**src/rtl/alu_ex_stage.sv**
```systemverilog
// Execute-stage ALU with valid/ready handshake and registered result/flags.
// Define ALU_SHIFT_EN to build the iterative 1-bit-per-cycle shifter; otherwise shift codes act as ADD.
module alu_ex_stage #(
    parameter int DATA_W  = 32,
    parameter int SHAMT_W = 5
) (
    input  logic               clk,
    input  logic               reset,
    input  logic               in_valid,
    output logic               in_ready,
    input  logic [2:0]         alu_funct,
    input  logic [DATA_W-1:0]  op_a,
    input  logic [DATA_W-1:0]  op_b,
    input  logic [SHAMT_W-1:0] shamt,
    output logic               out_valid,
    input  logic               out_ready,
    output logic [DATA_W-1:0]  result,
    output logic               zero,
    output logic               overflow,
    output logic               busy
);

    localparam logic [2:0] F_ADD = 3'b000;
    localparam logic [2:0] F_SUB = 3'b001;
    localparam logic [2:0] F_SLL = 3'b010;
    localparam logic [2:0] F_AND = 3'b011;
    localparam logic [2:0] F_OR  = 3'b100;
    localparam logic [2:0] F_SRL = 3'b101;
    localparam logic [2:0] F_NOR = 3'b110;
    localparam logic [2:0] F_SLT = 3'b111;

`ifdef ALU_SHIFT_EN
    typedef enum logic [1:0] {
        IDLE  = 2'b00,
        SHIFT = 2'b01,
        HOLD  = 2'b10
    } state_t;
`else
    typedef enum logic [1:0] {
        IDLE  = 2'b00,
        HOLD  = 2'b10
    } state_t;
`endif

    function automatic logic add_ovf(input logic sign_a, input logic sign_b, input logic sign_r);
        return (sign_a == sign_b) && (sign_r != sign_a);
    endfunction

    function automatic logic sub_ovf(input logic sign_a, input logic sign_b, input logic sign_r);
        return (sign_a != sign_b) && (sign_r != sign_a);
    endfunction

    state_t              state_r;
    state_t              state_nx_s;
    state_t              ld_state_s;
    logic                accept_s;
    logic [DATA_W-1:0]   sum_s;
    logic [DATA_W-1:0]   diff_s;
    logic                slt_s;
    logic [DATA_W-1:0]   alu_res_s;
    logic                alu_ovf_s;
    logic                commit_s;
    logic [DATA_W-1:0]   commit_res_s;
    logic                commit_ovf_s;
    logic [DATA_W-1:0]   result_r;
    logic                zero_r;
    logic                ovf_r;
    logic                out_valid_r;

    assign sum_s    = op_a + op_b;
    assign diff_s   = op_a - op_b;
    assign slt_s    = $signed(op_a) < $signed(op_b);
    assign in_ready = (state_r == IDLE) || ((state_r == HOLD) && out_ready);
    assign accept_s = in_valid && in_ready;

    // Single-cycle ALU for every code that completes at latency 1
    always_comb begin
        alu_res_s = '0;
        alu_ovf_s = 1'b0;
        case (alu_funct)
            F_ADD: begin
                alu_res_s = sum_s;
                alu_ovf_s = add_ovf(op_a[DATA_W-1], op_b[DATA_W-1], sum_s[DATA_W-1]);
            end
            F_SUB: begin
                alu_res_s = diff_s;
                alu_ovf_s = sub_ovf(op_a[DATA_W-1], op_b[DATA_W-1], diff_s[DATA_W-1]);
            end
            F_AND: alu_res_s = op_a & op_b;
            F_OR:  alu_res_s = op_a | op_b;
            F_NOR: alu_res_s = ~(op_a | op_b);
            F_SLT: alu_res_s = {{(DATA_W-1){1'b0}}, slt_s};
`ifndef ALU_SHIFT_EN
            F_SLL, F_SRL: begin
                alu_res_s = sum_s;
                alu_ovf_s = add_ovf(op_a[DATA_W-1], op_b[DATA_W-1], sum_s[DATA_W-1]);
            end
`endif
            default: begin
                alu_res_s = '0;
                alu_ovf_s = 1'b0;
            end
        endcase
    end

`ifdef ALU_SHIFT_EN
    localparam logic [SHAMT_W-1:0] CNT_ONE = SHAMT_W'(1);

    logic                is_shift_s;
    logic                shift_done_s;
    logic [DATA_W-1:0]   work_r;
    logic [DATA_W-1:0]   work_step_s;
    logic [SHAMT_W-1:0]  cnt_r;
    logic                dir_r;
    logic                busy_r;

    assign is_shift_s   = (alu_funct == F_SLL) || (alu_funct == F_SRL);
    assign work_step_s  = dir_r ? (work_r >> 1'b1) : (work_r << 1'b1);
    assign shift_done_s = (state_r == SHIFT) && (cnt_r == CNT_ONE);
    assign busy         = busy_r;

    // Destination of an accepted op and the value committed to the result register
    always_comb begin
        ld_state_s   = HOLD;
        commit_s     = 1'b0;
        commit_res_s = alu_res_s;
        commit_ovf_s = alu_ovf_s;
        if (is_shift_s && (shamt != '0)) begin
            ld_state_s = SHIFT;
        end else begin
            ld_state_s = HOLD;
        end
        if (shift_done_s) begin
            commit_s     = 1'b1;
            commit_res_s = work_step_s;
            commit_ovf_s = 1'b0;
        end else if (is_shift_s) begin
            // shamt==0 shifts are a plain pass-through of op_b
            commit_s     = accept_s && (shamt == '0);
            commit_res_s = op_b;
            commit_ovf_s = 1'b0;
        end else begin
            commit_s     = accept_s;
            commit_res_s = alu_res_s;
            commit_ovf_s = alu_ovf_s;
        end
    end

    // Shift working register and down-counter; operands latched on every accept
    always_ff @(posedge clk) begin
        if (reset) begin
            work_r <= '0;
            cnt_r  <= '0;
            dir_r  <= 1'b0;
        end else if (accept_s) begin
            work_r <= op_b;
            cnt_r  <= shamt;
            dir_r  <= (alu_funct == F_SRL);
        end else if (state_r == SHIFT) begin
            work_r <= work_step_s;
            cnt_r  <= cnt_r - CNT_ONE;
        end
    end

    // Busy flag mirrors the next state so it is registered like every other output
    always_ff @(posedge clk) begin
        if (reset) begin
            busy_r <= 1'b0;
        end else begin
            busy_r <= (state_nx_s == SHIFT);
        end
    end
`else
    logic unused_shamt_s;

    assign unused_shamt_s = ^shamt;
    assign busy           = 1'b0;

    // Every code completes in one cycle without the shifter
    always_comb begin
        ld_state_s   = HOLD;
        commit_s     = accept_s;
        commit_res_s = alu_res_s;
        commit_ovf_s = alu_ovf_s;
    end
`endif

    // FSM state register
    always_ff @(posedge clk) begin
        if (reset) begin
            state_r <= IDLE;
        end else begin
            state_r <= state_nx_s;
        end
    end

    // FSM next-state logic
    always_comb begin
        state_nx_s = state_r;
        case (state_r)
            IDLE: begin
                if (accept_s) begin
                    state_nx_s = ld_state_s;
                end else begin
                    state_nx_s = IDLE;
                end
            end
            HOLD: begin
                if (accept_s) begin
                    state_nx_s = ld_state_s;
                end else if (out_ready) begin
                    state_nx_s = IDLE;
                end else begin
                    state_nx_s = HOLD;
                end
            end
`ifdef ALU_SHIFT_EN
            SHIFT: begin
                if (shift_done_s) begin
                    state_nx_s = HOLD;
                end else begin
                    state_nx_s = SHIFT;
                end
            end
`endif
            default: state_nx_s = IDLE;
        endcase
    end

    // Result, flags and out_valid registers; result is held until a new commit
    always_ff @(posedge clk) begin
        if (reset) begin
            result_r    <= '0;
            zero_r      <= 1'b0;
            ovf_r       <= 1'b0;
            out_valid_r <= 1'b0;
        end else begin
            out_valid_r <= (state_nx_s == HOLD);
            if (commit_s) begin
                result_r <= commit_res_s;
                zero_r   <= (commit_res_s == '0);
                ovf_r    <= commit_ovf_s;
            end
        end
    end

    assign result    = result_r;
    assign zero      = zero_r;
    assign overflow  = ovf_r;
    assign out_valid = out_valid_r;

endmodule

```
**config.mk**
```make
export PLATFORM = ihp-sg13g2
export DESIGN_NAME = alu_ex_stage
export DESIGN_NICKNAME = d
export VERILOG_FILES = /design/src/rtl/alu_ex_stage.sv
export SDC_FILE = /design/constraint.sdc
export NUM_CORES = 1
export LEC_CHECK = 0
export ABC_AREA = 1
export BUFFER_PORTS_ARGS = -buffer_cell sg13g2_buf_2
export CORE_AREA = 20 20 181 184
export CTS_BUF_LIST = sg13g2_buf_4
export DETAILED_ROUTE_END_ITERATION = 16
export DIE_AREA = 0 0 201 204
export HOLD_SLACK_MARGIN = 0.08
export SYNTH_ARGS = -nofsm -noshare
export SYNTH_HDL_FRONTEND = slang
export SYNTH_SLANG_ARGS = --single-unit
```
**constraint.sdc**
```tcl
create_clock -name clk -period 6.2 [get_ports clk]
set_input_delay 0.31 -clock clk [delete_from_list [all_inputs] [get_ports clk]]
set_output_delay 0.31 -clock clk [all_outputs]
set_load 0.01 [all_outputs]
```
==> results of run 1 <==
sequential cells by signal (all words and copies together) (netlist names):
signal and cells:
result 32, out_valid 1, overflow 1, zero 1
cells in the mapped netlist, drive strengths merged:
cell type / n
nand3: 77
nor3: 8
a221oi: 24
nand2b: 15
tielo: 1
o21ai: 79
xnor2: 6
inv: 163
dfrbpq: 35
nand4: 1
a21o: 3
a22oi: 3
xor2: 1
nor2b: 29
and3: 2
a21oi: 124
nor2: 188
buf: 28
nand3b: 2
tiehi: 1
nand2: 249
and2: 12
layout make-up:
type | instances | area share, %
Sequential cell | 35 | 15.0
Tie cell | 36 | 2.28
Multi-Input combinational cell | 823 | 62.9
Timing Repair Buffer | 142 | 10.7
Inverter | 163 | 7.83
Clock inverter | 5 | 0.238
Clock buffer | 9 | 1.14
worst min path at each step:
stage | start | to | slack, ps
finish | reset | zero$_SDFFE_PP0P_ | 200
CTS | reset | zero$_SDFFE_PP0P_ | 190
detailed placement | zero$_SDFFE_PP0P_ | zero$_SDFFE_PP0P_ | 310
global route | reset | zero$_SDFFE_PP0P_ | 180
floorplan | zero$_SDFFE_PP0P_ | zero$_SDFFE_PP0P_ | 310
global placement | zero$_SDFFE_PP0P_ | zero$_SDFFE_PP0P_ | 300
through the flow:
step                      hold WS (ps)  setup slack (ps)
final                              204              3370
after global routing               175              3030
after CTS                          188              3390
after detailed placement           306              3140
after global placement             299              3140
after floorplan                    312              3940
metal layers:
metal | share of wire [%] | vias up
Metal5 | 0 | -
Metal4 | 2.7 | 0
Metal3 | 48 | 118
Metal2 | 49 | 2953
Metal1 | - | 3681
cell families after synthesis:
logic type / count (synthesis) / synth area share (%)
xor+xnor: 7 / 1.00
compound gates: 233 / 22.5
simple gates: 583 / 47.5
other cells: 2 / 0.143
buf+inv: 191 / 11.9
flops: 35 / 16.9
report_power, final:
group          total, mW  switching (mW)  internal [mW]
Sequential         0.333         0.00601          0.327
Clock              0.117          0.0609         0.0556
Combinational      0.278           0.178         0.0994
Total              0.728           0.245          0.482
==> key figures, run 1 <==
Status
  • Run status: finished, final reports clean

Timing
  • Maximum clock rate: approximately 350 MHz
  • Sum of negative setup slack: 0 ps
  • Minimum clock period: between 2000 and 3000 ps
  • Max-fanout violation count: 0
  • Max Slew Vio Count: 0
  • Worst Tran Pin Value: between 700 and 800 ps
  • Fin Clk Skew: 4.21 ps
  • Slew margin rel.: a little under three quarters
  • Final Setup Violations: 0
  • Final hold violation count: 0
  • Final Cycle Share: between 40% and 50%
  • RSZ-0062 raised after global routing: false

GRT
  • GRT overflow: 0
  • Total GRT Usage: slightly above 8%
  • GRT busiest layer: Metal2
  • First-pass GRT wire length: between 40000 and 50000 µm
  • Metal2 Use GR: a little under a fifth
  • Maximum number of pins on one net before global-route repair: 9
  • Metal4 usage: less than 1%
  • Metal3 Usage GRT: between 10% and 20%
  • Vias in the first global route: 6670
  • Initial antenna violation count: 0

Clock tree
  • CTS tree: done
  • Hold_buf cts: 0
  • Post-CTS resize count: 0
  • # clock sinks: 35
  • Skew-Pair Late Insertion Delay: roughly 240 ps
  • H-tree levels: 3
  • # Post-CTS Setup Buffers: 0
  • Root buffer cell: buf_4
  • Cts bufs inserted: 9
  • Clock Tree Buf Depth: 2
  • Clk slew on worst S/H paths: ~40 ps

Worst setup path
  • Slowest cell on crit path: inv_1
  • Worst setup endpoint: zero$_SDFFE_PP0P_
  • CP Max Fanout: 8
  • CP most frequent cell: nor2_1
  • WP depth: 29
  • Crit-path max cell delay: between 200 and 250 ps
  • CP bufs+invs: 4
  • CP startpoint: alu_funct[2]
  • FF-to-FF End: zero$_SDFFE_PP0P_
  • Reg-to-reg slack, setup: 3660 ps
  • Crit start category: input port
  • Worst path required time: about 6300 ps
  • Critical path type: in -> reg
  • Worst Setup End Kind: flip-flop
  • Reg2reg start: out_valid$_SDFF_PP0_
  • Family with the most delay on the worst path: simple AND/OR/NAND/NOR gates
  • Worst reg-to-reg path cell count: 25
  • Critical Path AT: 2950 ps

Logic synthesis
  • Post-synth cell types: 30
  • Gate Count Post-Synth: around 1100
  • Post-Syn Area: just over 10000 µm²
  • Register area share after synthesis: 16.9%
  • Syn. warnings: 1
  • Yosys top cell area share: about 17%
  • Mean Syn Cell Area: 9.65 µm²
  • Yosys top cell by area: dfrbpq_1
  • Top cells by area, synth: dfrbpq_1, nand2_1, nor2_1
  • Synthesis-stage register bit count: 35

Pwr
  • Total power: between 0.7 and 0.8 mW
  • Power density over the cells: approximately 64 nW/µm²
  • Leak pwr: ~900 nW
  • Worst vdd ir: between 2 and 2.5 mV

Flow run
  • # Max-Cap Violations: 0

Final layout
  • FF/Latch Area: between 1500 and 2000 µm²
  • Commonest non-fill, non-tap cell in the layout: nand2_1
  • Layout cell share with drive strength beyond 1: between 10% and 20%
  • Design Area, Final: around 11000 µm²
  • Fill count: between 1500 and 2000
  • Area of the multi-input gates: 7200 µm²
  • Commonest cells after routing, fill and taps aside: nand2_1, nor2_1, inv_1
  • Post-route insts no fill: approximately 1200
  • Nets: between 1000 and 1500
  • Ant diodes: 0
  • Utilization after layout: approximately 45%
  • Layout Area Growth over Synthesis: 13.0%

Routing
  • Wire length per cell: around 21 µm
  • Routed via count: just under 7000
  • DRC viols: 0
  • Initial drt markers: 288
  • DR pass1 iterations: 5
  • DR WL Metal4: approximately 700 µm
  • Metal3 routed WL: around 12000 µm
  • Vias per cell: approximately 5.6
  • Metal2 WL: between 10000 and 15000 µm
  • Detail Route Antenna Nets: 0
  • Final wirelength: ~25000 µm

Hold path
  • Hold Path Stages: 2
  • Hold Path Class: in -> reg

Die
  • Chip Height: 204 µm
  • Core ar.: 25500 µm²
  • I/O pin total: 113
  • Die width: around 200 µm
  • Initial Util: about two fifths
  • Die area: 41000 µm²
  • # Taps: 0
  • Rows: 42

Place
  • Post-place instance area: between 10000 and 15000 µm²
  • Post-DP HPWL: roughly 22000 µm
  • Placed Cells: ~1200
  • I/O Buffers: around 110
  • Final Wtd Congestion: approximately 0.5
No activity file was read; power rests on OpenSTA's default activity.
==> run 2: changes to the inputs <==
clock period = 2.85 ns   (was 6.2 ns; I/O delays follow)
==> key figures, run 2 (synthesis results as in run 1) <==
Timing
  • Final Setup Violations: 0 (unchanged)
  • Maximum clock rate: around 400 MHz
  • Max-fanout violation count: 0 (unchanged)
  • Minimum clock period: 2470 ps
  • Final Cycle Share: 86.8%
  • Slew margin rel.: 76.1% (+4.7 points)
  • Max Slew Vio Count: 0 (unchanged)
  • Final hold violation count: 0 (unchanged)
  • Worst Tran Pin Value: 599 ps (-118 ps)
  • Worst setup margin: 376 ps (-2990 ps)
  • RSZ-0062 raised after global routing: false
  • Sum of negative setup slack: 0 ps (unchanged)
  • Fin Clk Skew: 4.98 ps (+0.763 ps)

Routing
  • Final wirelength: 25700 µm (+1.0%)
  • Wire length per cell: 21.0 µm (+0.36%)
  • Detail Route Antenna Nets: 0 (unchanged)
  • Routed via count: 6759 (+0.10%)
  • Vias per cell: 5.54 (-0.55%)
  • DR pass1 iterations: 4 (-1)
  • DRC viols: 0 (unchanged)
  • Initial drt markers: 226 (-22%)

Final layout
  • Fill count: 1745 (-1.2%)
  • Commonest cells after routing, fill and taps aside: nand2_1, nor2_1, inv_1
  • Layout cell share with drive strength beyond 1: 16.9% (-0.11 points)
  • Area of the multi-input gates: 7200 µm² (unchanged)
  • Design Area, Final: 11500 µm² (+0.67%)
  • Largest register FFs: 32 (unchanged)
  • Nets: 1294 (+0.62%)
  • FF/Latch Area: 1710 µm² (unchanged)
  • Ant diodes: 0 (unchanged)
  • Commonest non-fill, non-tap cell in the layout: nand2_1
  • Layout Area Growth over Synthesis: 13.7%

Clock tree
  • # Post-CTS Setup Buffers: 0 (unchanged)
  • Clk slew on worst S/H paths: 40 ps (about the same)
  • Hold_buf cts: 2 (+2)
  • CTS tree: done
  • # clock sinks: 35 (unchanged)
  • Clock Tree Buf Depth: 2 (unchanged)
  • H-tree levels: 3 (unchanged)
  • Root buffer cell: buf_4
  • Post-CTS resize count: 0 (unchanged)
  • Skew-Pair Late Insertion Delay: 230 ps (about the same)
  • Cts bufs inserted: 9 (unchanged)

Place
  • I/O Buffers: 106 (unchanged)
  • Final Wtd Congestion: 0.500 (-0.68%)
  • Post-place instance area: 11300 µm² (+0.39%)
  • Post-place setup slack: 204 ps (-2940 ps)
  • Post-DP HPWL: 22100 µm (+1.7%)

GRT
  • Total GRT Usage: 8.22% (-0.031 points)
  • Vias in the first global route: 6620 (-0.75%)
  • Initial antenna violation count: 0 (unchanged)
  • Maximum number of pins on one net before global-route repair: 9 (unchanged)
  • First-pass GRT wire length: 39900 µm (-0.47%)
  • GRT overflow: 0 (unchanged)

Pwr
  • Leak pwr: 894 nW (-0.15%)
  • Internal cell power: 1.05 mW (+120%)
  • Combinational Power Share: 38.4% (+0.3 points)
  • Sw Pwr: 0.532 mW (+120%)
  • Flop pwr share: 45.8% (about the same)
  • Power density over the cells: 137 nW/µm² (+120%)
  • Worst vdd ir: 3.53 mV (+65%)
  • Sw frac: 33.6% (-0.11 points)
  • Clock share of power: 15.9% (-0.2 points)

Worst setup path
  • CP most frequent cell: nor2_1
  • Slowest cell on crit path: dlygate4sd3_1
  • Reg-to-reg slack, setup: 470 ps (-3190 ps)
  • Crit start category: input port
  • Family with the most delay on the worst path: simple AND/OR/NAND/NOR gates
  • Worst reg-to-reg path cell count: 25 (unchanged)
  • Critical path type: in -> reg
  • CP startpoint: in_valid
  • Reg2reg start: out_valid$_SDFF_PP0_
  • Critical Path AT: 2580 ps (-370 ps)
  • FF-to-FF End: zero$_SDFFE_PP0P_
  • CP Max Fanout: 2 (-6)
  • Crit-path max cell delay: 350 ps (+120 ps)
  • Worst path required time: 2960 ps (-3360 ps)
  • CP bufs+invs: 2 (-2)
  • Worst Setup End Kind: flip-flop

Die
  • # Taps: 0 (unchanged)
  • Rows: 42 (unchanged)
  • I/O pin total: 113 (unchanged)
  • Die width: 201 µm (unchanged)
  • Chip Height: 204 µm (unchanged)
  • Die area: 41000 µm² (unchanged)
  • Initial Util: 39.7% (unchanged)
  • Core ar.: 25500 µm² (unchanged)

Hold path
  • Hold Path Stages: 3 (+1)
  • Hold Path Class: in -> reg
  • Hold Path Sink: out_valid$_SDFF_PP0_
  • Hold Path Origin: out_ready

Status
  • Run status: finished, final reports clean

Flow run
  • # Max-Cap Violations: 0 (unchanged)
-- run 2: worst max-delay path by stage --
stage / endpoint / cells past startpoint / slack, ps
global route: zero$_SDFFE_PP0P_ / 26 / 70
detailed placement: zero$_SDFFE_PP0P_ / 30 / 200
CTS: zero$_SDFFE_PP0P_ / 26 / 400
finish: zero$_SDFFE_PP0P_ / 26 / 380
global placement: zero$_SDFFE_PP0P_ / 27 / 230
floorplan: zero$_SDFFE_PP0P_ / 29 / 760
-- run 2: worst min-delay path, stage by stage --
cell and delay, ps:
buf_2 50, nand2b_1 80, a21oi_1 60
-- run 2: area by class of cell --
type	instances	area share (%)
timing repair buffer	150	11.3
clock inverter	5	0.236
multi-input combinational	823	62.5
inverter	163	7.77
clock buffer	9	1.13
tie	36	2.27
sequential	35	14.9
-- run 2: power by group through the flow --
stage	sequential [mW]	combinational, mW	clock, mW
2_1_floorplan	0.740	0.407	0
3_3_place_gp	0.733	0.594	0
3_5_place_dp	0.734	0.603	0
4_1_cts	0.726	0.607	0.264
5_1_grt	0.728	0.683	0.285
6_report	0.725	0.608	0.251
-- run 2: per-layer routing --
layer	vias up	track usage [%]	wire length (µm)
Metal1	3691	-	-
Metal2	2934	18.6	12600
Metal5	-	0	45
Metal4	4	0	761
Metal3	130	14.6	12200
-- run 2: stage by stage --
| step | utilization [%] | hold slack, ps | std cells | total power [mW] |
|---|---|---|---|---|
| final | 45.2 | 133 | 1221 | 1.58 |
| after global routing | 45.2 | 112 | 1221 | 1.70 |
| after CTS | 45.2 | 122 | 1221 | 1.60 |
| after detailed placement | 44.4 | 283 | 1205 | 1.34 |
| after global placement | 44.4 | 274 | 1205 | 1.33 |
| after floorplan | - | 192 | 1085 | 1.15 |
